<file path="src/rtl/game_nxn.sv">
// N x N tic-tac-toe controller with K-in-a-row win detection and a sequential
// win walker. Define GAME_FLASH_O_EN to make O cells flash on occ_pos.
module game_nxn #(
  parameter int N = 3,
  parameter int K = 3
) (
  input  logic           clk,
  input  logic           reset,
  input  logic           flash_clk,
  input  logic [N*N-1:0] sel_pos,
  input  logic           buttonX,
  input  logic           buttonO,
  output logic           turnX,
  output logic           turnO,
  output logic [N*N-1:0] occ_pos,
  output logic [7:0]     game_st
);
  localparam int NC = N * N;
  localparam int MW = $clog2(NC + 1);
  localparam int IW = $clog2(NC);
  localparam logic [7:0] CH_PLAY = 8'h2D;
  localparam logic [7:0] CH_X    = 8'h58;
  localparam logic [7:0] CH_O    = 8'h4F;
  localparam logic [7:0] CH_C    = 8'h43;
  localparam logic [7:0] CH_E    = 8'h45;

  typedef enum logic [2:0] {PLAY_X, PLAY_O, CHECK, DONE, ERR} state_t;
  state_t state_q, state_d;

  logic [NC-1:0] occ_q, own_q;
  logic [MW-1:0] mcnt_q;
  logic [3:0]    row_q, col_q;
  logic          mover_o_q;
  logic [7:0]    res_q, res_d;
  logic          buttonX_q, buttonO_q;
  logic          press_x, press_o, move_ok;

  // walker state: direction, side (+/-), step along side, run count
  logic [1:0] dir_q;
  logic       side_q;
  logic [2:0] step_q;
  logic [3:0] cnt_q;
  logic       ok_q, win_q;

  assign press_x = buttonX & ~buttonX_q;
  assign press_o = buttonO & ~buttonO_q;

  logic [3:0] sel_r, sel_c;
  always_comb begin
    sel_r = '0;
    sel_c = '0;
    for (int r = 0; r < N; r++)
      for (int c = 0; c < N; c++)
        if (sel_pos[r*N+c]) begin
          sel_r = 4'(r);
          sel_c = 4'(c);
        end
  end

  // Cell under the walker and its contribution to the current run
  logic [7:0]    off, dr, dc, wr, wc;
  logic [IW-1:0] cidx;
  logic          in_b, hit, base_ok, ok_d, last_step, last_cell, win_d;
  logic [3:0]    base_cnt, cnt_d;
  always_comb begin
    off = 8'(step_q) + 8'd1;
    dr  = (dir_q == 2'd0) ? 8'd0 : off;
    unique case (dir_q)
      2'd0:    dc = off;
      2'd1:    dc = 8'd0;
      2'd2:    dc = off;
      default: dc = 8'd0 - off;
    endcase
    if (side_q) begin
      dr = 8'd0 - dr;
      dc = 8'd0 - dc;
    end
    wr   = {4'd0, row_q} + dr;
    wc   = {4'd0, col_q} + dc;
    in_b = !wr[7] && !wc[7] && (wr < 8'(N)) && (wc < 8'(N));
    cidx = in_b ? IW'(wr * 8'(N) + wc) : '0;
    hit  = in_b && occ_q[cidx] && (own_q[cidx] == mover_o_q);
    last_step = (step_q == 3'(K - 2));
    last_cell = last_step && side_q && (dir_q == 2'd3);
    // a miss stops counting on this side but the walk keeps a fixed length
    base_ok  = (step_q == 3'd0) ? 1'b1 : ok_q;
    base_cnt = (step_q == 3'd0 && !side_q) ? 4'd1 : cnt_q;
    ok_d     = base_ok && hit;
    cnt_d    = base_cnt + {3'd0, ok_d};
    win_d    = win_q || (last_step && side_q && (cnt_d >= 4'(K)));
  end

  always_comb begin
    state_d = state_q;
    move_ok = 1'b0;
    res_d   = res_q;
    unique case (state_q)
      PLAY_X, PLAY_O: begin
        if (press_x || press_o) begin
          if ((press_x && press_o) || ((state_q == PLAY_O) ? press_x : press_o) ||
              !$onehot(sel_pos) || (|(sel_pos & occ_q)))
            state_d = ERR;
          else begin
            state_d = CHECK;
            move_ok = 1'b1;
          end
        end
      end
      CHECK: begin
        if (press_x || press_o)
          state_d = ERR;
        else if (last_cell) begin
          if (win_d) begin
            state_d = DONE;
            res_d   = mover_o_q ? CH_O : CH_X;
          end else if (mcnt_q == MW'(NC)) begin
            state_d = DONE;
            res_d   = CH_C;
          end else
            state_d = mover_o_q ? PLAY_X : PLAY_O;
        end
      end
      default: ;
    endcase
  end

  always_ff @(posedge clk) begin
    if (reset) begin
      state_q   <= PLAY_X;
      occ_q     <= '0;
      own_q     <= '0;
      mcnt_q    <= '0;
      row_q     <= '0;
      col_q     <= '0;
      mover_o_q <= 1'b0;
      res_q     <= CH_PLAY;
      buttonX_q <= 1'b0;
      buttonO_q <= 1'b0;
      dir_q     <= '0;
      side_q    <= 1'b0;
      step_q    <= '0;
      cnt_q     <= 4'd1;
      ok_q      <= 1'b1;
      win_q     <= 1'b0;
    end else begin
      state_q   <= state_d;
      res_q     <= res_d;
      buttonX_q <= buttonX;
      buttonO_q <= buttonO;
      if (move_ok) begin
        occ_q     <= occ_q | sel_pos;
        if (state_q == PLAY_O) own_q <= own_q | sel_pos;
        row_q     <= sel_r;
        col_q     <= sel_c;
        mover_o_q <= (state_q == PLAY_O);
        mcnt_q    <= mcnt_q + 1'b1;
        dir_q     <= '0;
        side_q    <= 1'b0;
        step_q    <= '0;
        cnt_q     <= 4'd1;
        ok_q      <= 1'b1;
        win_q     <= 1'b0;
      end else if (state_q == CHECK) begin
        cnt_q <= cnt_d;
        ok_q  <= ok_d;
        win_q <= win_d;
        if (last_step) begin
          step_q <= '0;
          side_q <= ~side_q;
          if (side_q) dir_q <= dir_q + 2'd1;
        end else
          step_q <= step_q + 3'd1;
      end
    end
  end

  assign turnX = (state_q == PLAY_X);
  assign turnO = (state_q == PLAY_O);

  always_comb begin
    unique case (state_q)
      DONE:    game_st = res_q;
      ERR:     game_st = CH_E;
      default: game_st = CH_PLAY;
    endcase
  end

`ifdef GAME_FLASH_O_EN
  // two-stage sample of the slow flash input; phase toggles on its rise
  logic flash_s1, flash_s2, phase;
  always_ff @(posedge clk) begin
    if (reset) begin
      flash_s1 <= 1'b0;
      flash_s2 <= 1'b0;
      phase    <= 1'b0;
    end else begin
      flash_s1 <= flash_clk;
      flash_s2 <= flash_s1;
      if (flash_s1 && !flash_s2) phase <= ~phase;
    end
  end
  assign occ_pos = occ_q & (~own_q | {NC{phase}});
`else
  logic unused_flash;
  assign unused_flash = flash_clk;
  assign occ_pos = occ_q;
`endif

endmodule

</file>
<file path="config.mk">
export PLATFORM = ihp-sg13g2
export DESIGN_NAME = game_nxn
export DESIGN_NICKNAME = d
export VERILOG_FILES = /design/src/rtl/game_nxn.sv
export SDC_FILE = /design/constraint.sdc
export NUM_CORES = 1
export LEC_CHECK = 0
export ABC_AREA = 1
export BUFFER_PORTS_ARGS = -buffer_cell sg13g2_buf_2
export CORE_MARGIN = 20
export CORE_UTILIZATION = 45
export DETAILED_ROUTE_END_ITERATION = 8
export GPL_TIMING_DRIVEN = 1
export PLACE_DENSITY_LB_ADDON = 0.15
export SYNTH_ARGS = -nofsm -noshare
export SYNTH_HDL_FRONTEND = slang
export SYNTH_SLANG_ARGS = --single-unit
</file>
<file path="constraint.sdc">
create_clock -name clk -period 6.1 [get_ports clk]
set_input_delay 0.61 -clock clk [delete_from_list [all_inputs] [get_ports clk]]
set_output_delay 0.61 -clock clk [all_outputs]
set_load 0.005 [all_outputs]
</file>
Word-level counts from Yosys, hierarchy flattened

Cells that the tools add are included.

Flip-flop bits (word level): 56
Bits of input ports: 14
Output and inout port bits: 19
Logic and storage cells: 138

Add/sub/neg operators: 19
Multipliers: 1
$lt $le $gt $ge: 4
Equality and inequality tests: 13
Multiplexer cells: 42
Bitwise gates (word level): 9
Reductions and logical operators: 34

Operator list:

| cell                  | number |
|---|---|
| $mux W4               | 15 |
| $mux W8               | 4 |
| $pmux W8 S2           | 2 |
| $or A9 B9 Y9          | 2 |
| $add A4 B8 Y8         | 2 |
| $lt A8 B2 Y1 const B  | 2 |
| $mux W3               | 5 |
| $logic_and A1 B1 Y1   | 11 |
| $mux W1               | 10 |
| $sub A1 B4 Y5 const A | 2 |
| $and A9 B9 Y9         | 1 |
| $reduce_or A9 Y1      | 1 |
| $add A1 B1 Y2         | 4 |
| $add A4 B1 Y4         | 2 |
| $bmux W1 S4           | 2 |
| $mul A8 B2 Y4 const B | 1 |
| $sub A1 B8 Y8 const A | 1 |
| $add A2 B2 Y3         | 2 |
| $eq A3 B1 Y1 const B  | 2 |
| $eq A3 B2 Y1 const B  | 2 |
| $logic_not A3 Y1      | 2 |
| $pmux W3 S2           | 1 |
| $reduce_and A3 Y1     | 2 |
| $reduce_or A2 Y1      | 3 |
| 26 further kinds      | 41 |

Logic depth before layout (Yosys ltp)

Gate-level depths: netlist of the first run.

Depth after elaboration: 24
Mapped depth: 40

Worst setup path before layout of the first run

OpenSTA, ideal clock, no wires.

Kind: register -> register
Start point: reg dir_q[0]
End point: reg res_q[2]
Setup time: 120 ps
Data arrival time: 2525 ps
Data required time: 5980 ps
Slack: 3455 ps
Stages on the path, launching flop included: 34
Buffers on the path: 4
Clock period less this slack: 2645 ps
Cell sequence: dfrbpq_1 -> buf_8 -> nor2_2 -> nor2_1 -> nand2_2 -> nand3_1 -> a21oi_2 -> nand2_2 -> nor2b_2 -> xnor2_1 -> nand2_2 -> nand3_1 -> nand2_2 -> nand2_2 -> nand2_2 -> buf_8 -> a21oi_1 -> o21ai_1 -> nand3_1 -> nor2b_1 -> nor2b_2 -> nand2_1 -> nor3_2 -> nand3_1 -> nand2_1 -> nand2_2 -> nand2_2 -> nand2_2 -> nand3_1 -> buf_4 -> nand3_1 -> buf_4 -> a21oi_1 -> nand2_1

Word-level cells in the longest chain between the ends: 22

RTL lines:

| element                                                                | line | text |
|---|---|---|
| start, declared                                                        | 39   | `logic [1:0] dir_q;` |
| start signal, assigned                                                 | 170  | `if (side_q) dir_q <= dir_q + 2'd1;` |
| parallel branches: the longest is 22 deep, another holds $add A4 B8 Y8 | n/a  |  |
| end signal, assigned                                                   | 147  | `res_q <= res_d;` |
| end, declared                                                          | 34   | `logic [7:0] res_q, res_d;` |

Parallel ways; which one is timed is not known. The select of a mux whose other input is x is not followed.
A chain may end at the register's enable or synchronous reset.

Final worst setup path of the first run

Ends and elaborated chain as after synthesis.

==> results.yml, run 1 <==
routing:
  route.antenna.remaining_nets: 0
  num_vias: 3164
  drtPass1Iterations: 4
  drcViolationCount: 0
  post_drt_wl_per_cell_microns: 19.0
  routed_wl_microns: 11100
  vias_per_cell: 5.43
  first_iter_violations: 190
worst_setup_path:
  cp_num_buf_inv: 2
  critPathArrivalTime_ns: 3.47
  worstRegToRegCells: 32
  worst_setup_path_start_kind: "register"
  cpMostUsedCell: "nand2_2"
  critPathTopFamily: "simple AND/OR/NAND/NOR gates"
  rrSetupSlack_ns: 2.75
  cp_data_required_time_ns: 6.22
  path_max_fanout: 7
  rr_endpoint: "res_q[2]"
  worst_path_largest_cell_delay_ns: 0.30
  r2r_start: "dir_q[0]"
  critPathKind: "reg2reg"
  crit_path_top_delay_cell: "nand3_1"
  critPathCaptureType: "register"
worst_hold_path:
  hold_depth: 2
  min_path_type: "reg2reg"
  hold_end: "own_q[7]"
  worstHoldStart: "own_q[7]"
die:
  start_util_pct: 47.4
  nWellTaps: 0
  die_w_microns: 159
  die_h_microns: 159
  io_pins: 33
  core_area_sq_mm: 0.0135
  dieArea_sq_mm: 0.0254
  rows: 30
placed_design:
  gp_congestion: 0.485
  dp_cells: 569
  dpl.hpwl_microns: 8900
  io_buffers: 30
timing:
  finalCritPeriodShare_pct: 54.9
  hold_viol: 0
  rsz0062_at_grt: "false"
  max_slew_margin_pct: 83.0
  fmax_mhz: 299
  drv_fanout: 0
  tns_ns: 0
  tightest_slew_ns: 0.427
  fin_crit_ns: 3.35
  final-max-slew-violation-count: 0
  fin_worst_skew_ns: 0.00599
  finalSetupViolations: 0
yosys:
  synth_warnings: 1
  synth_area_sq_mm: 0.00640
  avgSynthCellArea_sq_um: 12.7
  synth-seq-area-share_pct: 39.1
  synth-seq-cells: 51
  ys_types: 33
  syn_inst: 504
power_and_ir_drop:
  p_int_uw: 518
  powerDensity_mw_per_mm2: 88.9
  vdd_drop_max_uv: 1360
  seq_power_share_pct: 72.3
  p_clk_share_pct: 21.6
  netSwitchingFraction_pct: 16.7
  netSwitchingPower_uw: 104
  leakage_nw: 420
  combPwrFrac_pct: 6.1
cts:
  clk_path_buf_depth: 2
  clk_pin_slew_ns: 0.05
  cts.sinks: 51
  post_cts_resized: 0
  cts_max_level: 3
  cts_tree: "done"
  cts-root-buf: "buf_4"
  postCtsHoldBufs: 0
  numCtsBuffers: 9
  post-cts-setup-buffers: 0
  clock_latency_ns: 0.24
job:
  maxCapViolCount: 0
cells_and_area:
  final_nets: 594
  seq_area_sq_mm: 0.00250
  layout-drive-gt1-share_pct: 13.4
  diodes: 0
  fillers: 853
  layout.cells.non_filler: 583
  multiInputGateArea_sq_mm: 0.00324
  area_growth_pct: 9.42
global_routing:
  grt_max_degree: 9
  grt_pass1_wl_microns: 18600
  grt_pass1_vias: 3208
  grt_use_total_pct: 6.18
  antenna_found_initial: 0
  grt_overflow: 0
run_status:
  status: "finished clean"
## worst max path at each step
stage | from | endpoint | slack, ns | cells past startpoint
after floorplan | dir_q[0] | res_q[2] | 3.45 | 33
after global placement | step_q[0] | res_q[2] | 2.86 | 30
after detailed placement | dir_q[0] | res_q[0] | 2.79 | 31
after CTS | dir_q[0] | res_q[2] | 2.76 | 32
after global routing | step_q[0] | res_q[0] | 2.37 | 30
final | dir_q[0] | res_q[2] | 2.75 | 32
## routing by layer
metal / wire (microns) / GRT usage (%) / part of all wire [%]
Metal2: 5900 / 15.4 / 53
Metal3: 5000 / 9.96 / 45
Metal4: 202 / 0 / 1.8
Metal5: 0 / 0 / 0
## Yosys cell counts
| library cell | n | area, sq um |
|---|---|---|
| a21oi_2 | 3 | 43.5 |
| buf_2 | 1 | 9.07 |
| tielo | 1 | 7.26 |
| nand2_1 | 79 | 573 |
| xor2_1 | 6 | 87.1 |
| nand2_2 | 23 | 250 |
| buf_1 | 17 | 123 |
| and3_1 | 2 | 25.4 |
| a22oi_1 | 2 | 21.7 |
| nand4_1 | 6 | 65.3 |
| nor2_2 | 4 | 43.5 |
| and2_1 | 2 | 18.1 |
| a21oi_1 | 52 | 472 |
| nand3_1 | 52 | 472 |
| nor2b_1 | 6 | 54.4 |
| nor2b_2 | 3 | 38.1 |
| or2_1 | 2 | 18.1 |
| inv_1 | 65 | 354 |
| dfrbpq_1 | 51 | 2500 |
| nor4_1 | 1 | 10.9 |
| xnor2_1 | 13 | 189 |
| o21ai_1 | 21 | 191 |
| a221oi_1 | 3 | 43.5 |
| nor2_1 | 52 | 377 |
| inv_2 | 4 | 29.0 |
| a21o_1 | 2 | 25.4 |
| nor3_1 | 18 | 163 |
| buf_8 | 4 | 94.3 |
| nor3_2 | 1 | 16.3 |
| nand2b_1 | 4 | 36.3 |
| buf_4 | 2 | 29.0 |
| tiehi | 1 | 7.26 |
| inv_4 | 1 | 10.9 |
## final cells by class
cell class / instances / share of cell area (%)
inverters: 70 / 5.62
tie cells: 52 / 5.39
flip-flops and latches: 51 / 35.7
clock buffers: 9 / 1.87
clock inverters: 5 / 0.389
multi-input cells: 357 / 46.2
repair buffers: 39 / 4.82
## logic make-up (layout without fill, tap and decap cells)
kind of cell / count (synthesis) / in the layout / share of synthesized area [%]
other: 2 / 52 / 0.227
DFF: 51 / 51 / 39.1
AOI/OAI and AO/OA: 83 / 83 / 12.4
buffers and inverters: 94 / 123 / 10.2
xor gates and xnor gates: 19 / 19 / 4.31
and+or+nand+nor: 255 / 255 / 33.8
## flip-flops by register name, summed over array words and instances, names as in the netlist
name       flops
ok_q           1
own_q          9
cnt_q          4
mcnt_q         4
side_q         1
mover_o_q      1
row_q          2
buttonO_q      1
step_q         3
win_q          1
state_q        3
res_q          7
buttonX_q      1
col_q          2
occ_pos        9
dir_q          2
## power groups by stage
stage	clock, mW	combinational (mW)	sequential (mW)
6_report	0.134	0.0382	0.450
3_3_place_gp	0	0.0375	0.456
2_1_floorplan	0	0.0273	0.456
4_1_cts	0.138	0.0383	0.450
3_5_place_dp	0	0.0381	0.456
5_1_grt	0.150	0.0439	0.449
## worst min-delay path: cells and delay by family, from the launching register on
kind | cells | cell delay (ns)
DFF | 1 | 0.19
AOI/OAI and AO/OA | 1 | 0.05
and+or+nand+nor | 1 | 0.03
## layout by cell type, fill, tap and decap left out, types with 13 or more instances in the layout
cell type | Yosys | layout
tiehi | 1 | 51
inv_1 | 65 | 70
xnor2_1 | 13 | 13
nand2_2 | 23 | 23
nor3_1 | 18 | 18
dfrbpq_1 | 51 | 51
buf_2 | 1 | 30
nand3_1 | 52 | 52
nor2_1 | 52 | 52
o21ai_1 | 21 | 21
nand2_1 | 79 | 79
a21oi_1 | 52 | 52
## stage by stage
step                hold WS [ns]  power, mW  area, sq um  util [%]  setup WS (ns)
global route               0.318      0.643         7000      51.9           2.37
CTS                        0.291      0.626         7000      51.9           2.76
detailed placement         0.274      0.495         6840      50.7           2.79
finish                     0.292      0.622         7000      51.9           2.75
global placement           0.274      0.494         6840      50.7           2.86
floorplan                  0.262      0.483         6760         -           3.45
No activity file was read; power rests on OpenSTA's default activity.
==> inputs of run 2 (changes only) <==
--- a/config.mk
+++ b/config.mk
@@ -5,7 +5,7 @@
 export SDC_FILE = /design/constraint.sdc
 export NUM_CORES = 1
 export LEC_CHECK = 0
-export ABC_AREA = 1
+export ABC_AREA = 0
 export BUFFER_PORTS_ARGS = -buffer_cell sg13g2_buf_2
 export CORE_MARGIN = 20
 export CORE_UTILIZATION = 45
==> constraint.sdc (replaced) <==
create_clock -name clk -period 3.2 [get_ports clk]
set_input_delay 0.32 -clock clk [delete_from_list [all_inputs] [get_ports clk]]
set_output_delay 0.32 -clock clk [all_outputs]
set_load 0.005 [all_outputs]
==> results.yml, run 2 <==
die:
  core_area_sq_mm: 0.0160
  die_h_microns: 169
  rows: 33
  die_w_microns: 169
  io_pins: 33
  start_util_pct: 46.6
  nWellTaps: 0
  dieArea_sq_mm: 0.0285
worst_setup_path:
  cp.depth: 16
  crit_path_top_delay_cell: "mux2_2"
  cp_num_buf_inv: 2
  path_max_fanout: 8
  critPathArrivalTime_ns: 3.01
  worst_setup_path_start_kind: "register"
  worstRegToRegCells: 16
  worstPathCellList: "buf_1 > buf_1 > o21ai_1 > nand3_1 > xnor2_1 > o21ai_1 > a21oi_1 > or3_1 > a21oi_1 > nor4_1 > mux2_1 > o21ai_1 > nor4_2 > mux2_2 > o21ai_1 > nand3_1"
  cpMostUsedCell: "o21ai_1"
  worst_path_largest_cell_delay_ns: 0.26
  critPathTopFamily: "simple AND/OR/NAND/NOR gates"
  cp_data_required_time_ns: 3.31
  critPathCaptureType: "register"
  critPathKind: "reg2reg"
routing:
  post_drt_wl_per_cell_microns: 22.6
  drcViolationCount: 0
  drtPass1Iterations: 4
  first_iter_violations: 199
  route.antenna.remaining_nets: 0
  vias_per_cell: 6.14
  num_vias: 4010
  routed_wl_microns: 14800
cts:
  numCtsBuffers: 9
  cts_tree: "done"
  cts.sinks: 51
  clk_path_buf_depth: 2
  post_cts_resized: 0
  cts_max_level: 3
  clk_pin_slew_ns: 0.05
  cts-root-buf: "buf_4"
  clock_latency_ns: 0.23
power_and_ir_drop:
  leakage_nw: 520
  p_int_mw: 1.06
  vdd_drop_max_uv: 3370
  p_clk_share_pct: 18.5
  seq_power_share_pct: 63.5
  combPwrFrac_pct: 17.9
  powerDensity_mw_per_mm2: 171
  netSwitchingFraction_pct: 22.5
  netSwitchingPower_uw: 310
yosys:
  ys_top_cells_by_area: "dfrbpq_1, nor2_1, a21oi_1, o21ai_1, nand2_1"
  synth_area_sq_mm: 0.00747
  synth_common_cells: "nor2_1, a21oi_1, dfrbpq_1, o21ai_1, nand2_1"
  synthFlopType: "dfrbpq_1"
  synth-seq-cells: 51
  ys_types: 40
  synth_warnings: 1
  synth-seq-area-share_pct: 33.4
  yosys.area.top_type: "dfrbpq_1"
  syn_inst: 572
  synth_most_common_cell: "nor2_1"
  netlist.area_leader.share_pct: 33.4
  avgSynthCellArea_sq_um: 13.1
run_status:
  status: "finished clean"
global_routing:
  grt_max_degree: 9
  grt_overflow: 0
  grt_use_total_pct: 7.16
  antenna_found_initial: 0
  grt_pass1_vias: 3978
  grt_pass1_wl_microns: 24100
cells_and_area:
  final_nets: 664
  layout.cells.non_filler: 653
  layout-drive-gt1-share_pct: 7.81
  final_util_pct: 50.2
  diodes: 0
  area_growth_pct: 7.77
  final_common_cell: "nor2_1"
  fillers: 996
  final_cell_mix: "nor2_1, a21oi_1, dfrbpq_1, tiehi, o21ai_1"
timing:
  finalCritPeriodShare_pct: 90.7
  fin_crit_ns: 2.90
  finalSetupViolations: 0
  final-max-slew-violation-count: 0
  hold_viol: 0
  max_slew_margin_pct: 87.6
  tns_ns: 0
  fin_worst_skew_ns: 0.00402
  drv_fanout: 0
  tightest_slew_ns: 0.312
  fmax_mhz: 345
  rsz0062_at_grt: "false"
worst_hold_path:
  hold_depth: 2
  min_path_type: "in2reg"
placed_design:
  gp_congestion: 0.503
  dp_cells: 637
  dpl.hpwl_microns: 11600
  io_buffers: 30
job:
  maxCapViolCount: 0
==> run 2: changes by cell type after synthesis, moves of 8 or more <==
cell,before,now
a22oi_1,2,18
o21ai_1,21,48
a221oi_1,3,11
inv_1,65,22
and2_1,2,18
nor2b_1,6,15
nor2_1,52,79
nand2b_1,4,18
mux2_1,0,9
nand2_1,79,40
or3_1,0,12
nand3_1,52,20
buf_1,17,39
nand2_2,23,0
==> run 2: timing repair <==
action	CTS	global route
setup buffers	0	2
hold buffers	0	0
endpoints found under the setup margin	0	1
==> run 2: cell type report <==
| cell class | count | area [sq um] | area share [%] |
|---|---|---|---|
| tie | 52 | 377 | 4.69 |
| multi-input combinational | 444 | 4330 | 53.8 |
| clock buffer | 9 | 131 | 1.62 |
| timing repair buffer | 69 | 562 | 6.99 |
| clock inverter | 5 | 27.2 | 0.338 |
| inverter | 23 | 127 | 1.58 |
| sequential | 51 | 2500 | 31.0 |
==> run 2: layer usage <==
| layer | track usage, % | vias up | routed length [microns] |
|---|---|---|---|
| Metal5 | 0 | - | 0 |
| Metal4 | 0 | 0 | 502 |
| Metal3 | 11.0 | 99 | 6370 |
| Metal2 | 18.6 | 1792 | 7880 |
| Metal1 | - | 2119 | - |
==> run 2: path summary, 6_finish.rpt <==
check | start | end | slack [ns]
min | buttonX | buttonX_q | 0.24
max reg2reg | step_q[1] | res_q[3] | 0.30
min reg2reg | own_q[6] | own_q[6] | 0.29
max | step_q[1] | res_q[3] | 0.30
==> run 2: logic make-up after synthesis <==
family | after synthesis | synth area share (%)
AND/OR/NAND/NOR | 270 | 32.4
AO/OA/AOI/OAI | 143 | 19.0
buffers and inverters | 75 | 8.43
flip-flops | 51 | 33.4
XOR/XNOR | 21 | 4.08
multiplexers | 10 | 2.45
other | 2 | 0.194
==> run 2: through the flow <==
step	hold WS, ns	power, mW	instance area [sq um]	setup slack [ns]
finish	0.242	1.38	8050	0.298
global route	0.202	1.44	8050	0.0202
CTS	0.222	1.39	8040	0.307
detailed placement	0.276	1.13	7880	0.313
global placement	0.271	1.12	7880	0.370
floorplan	0.261	1.07	7830	0.730
==> run 2: power by group through the flow <==
stage	combinational, mW	clock [mW]	sequential (mW)
after global placement	0.237	0	0.886
final	0.247	0.255	0.874
after global routing	0.273	0.293	0.873
after CTS	0.244	0.268	0.873
after floorplan	0.191	0	0.882
after detailed placement	0.242	0	0.887
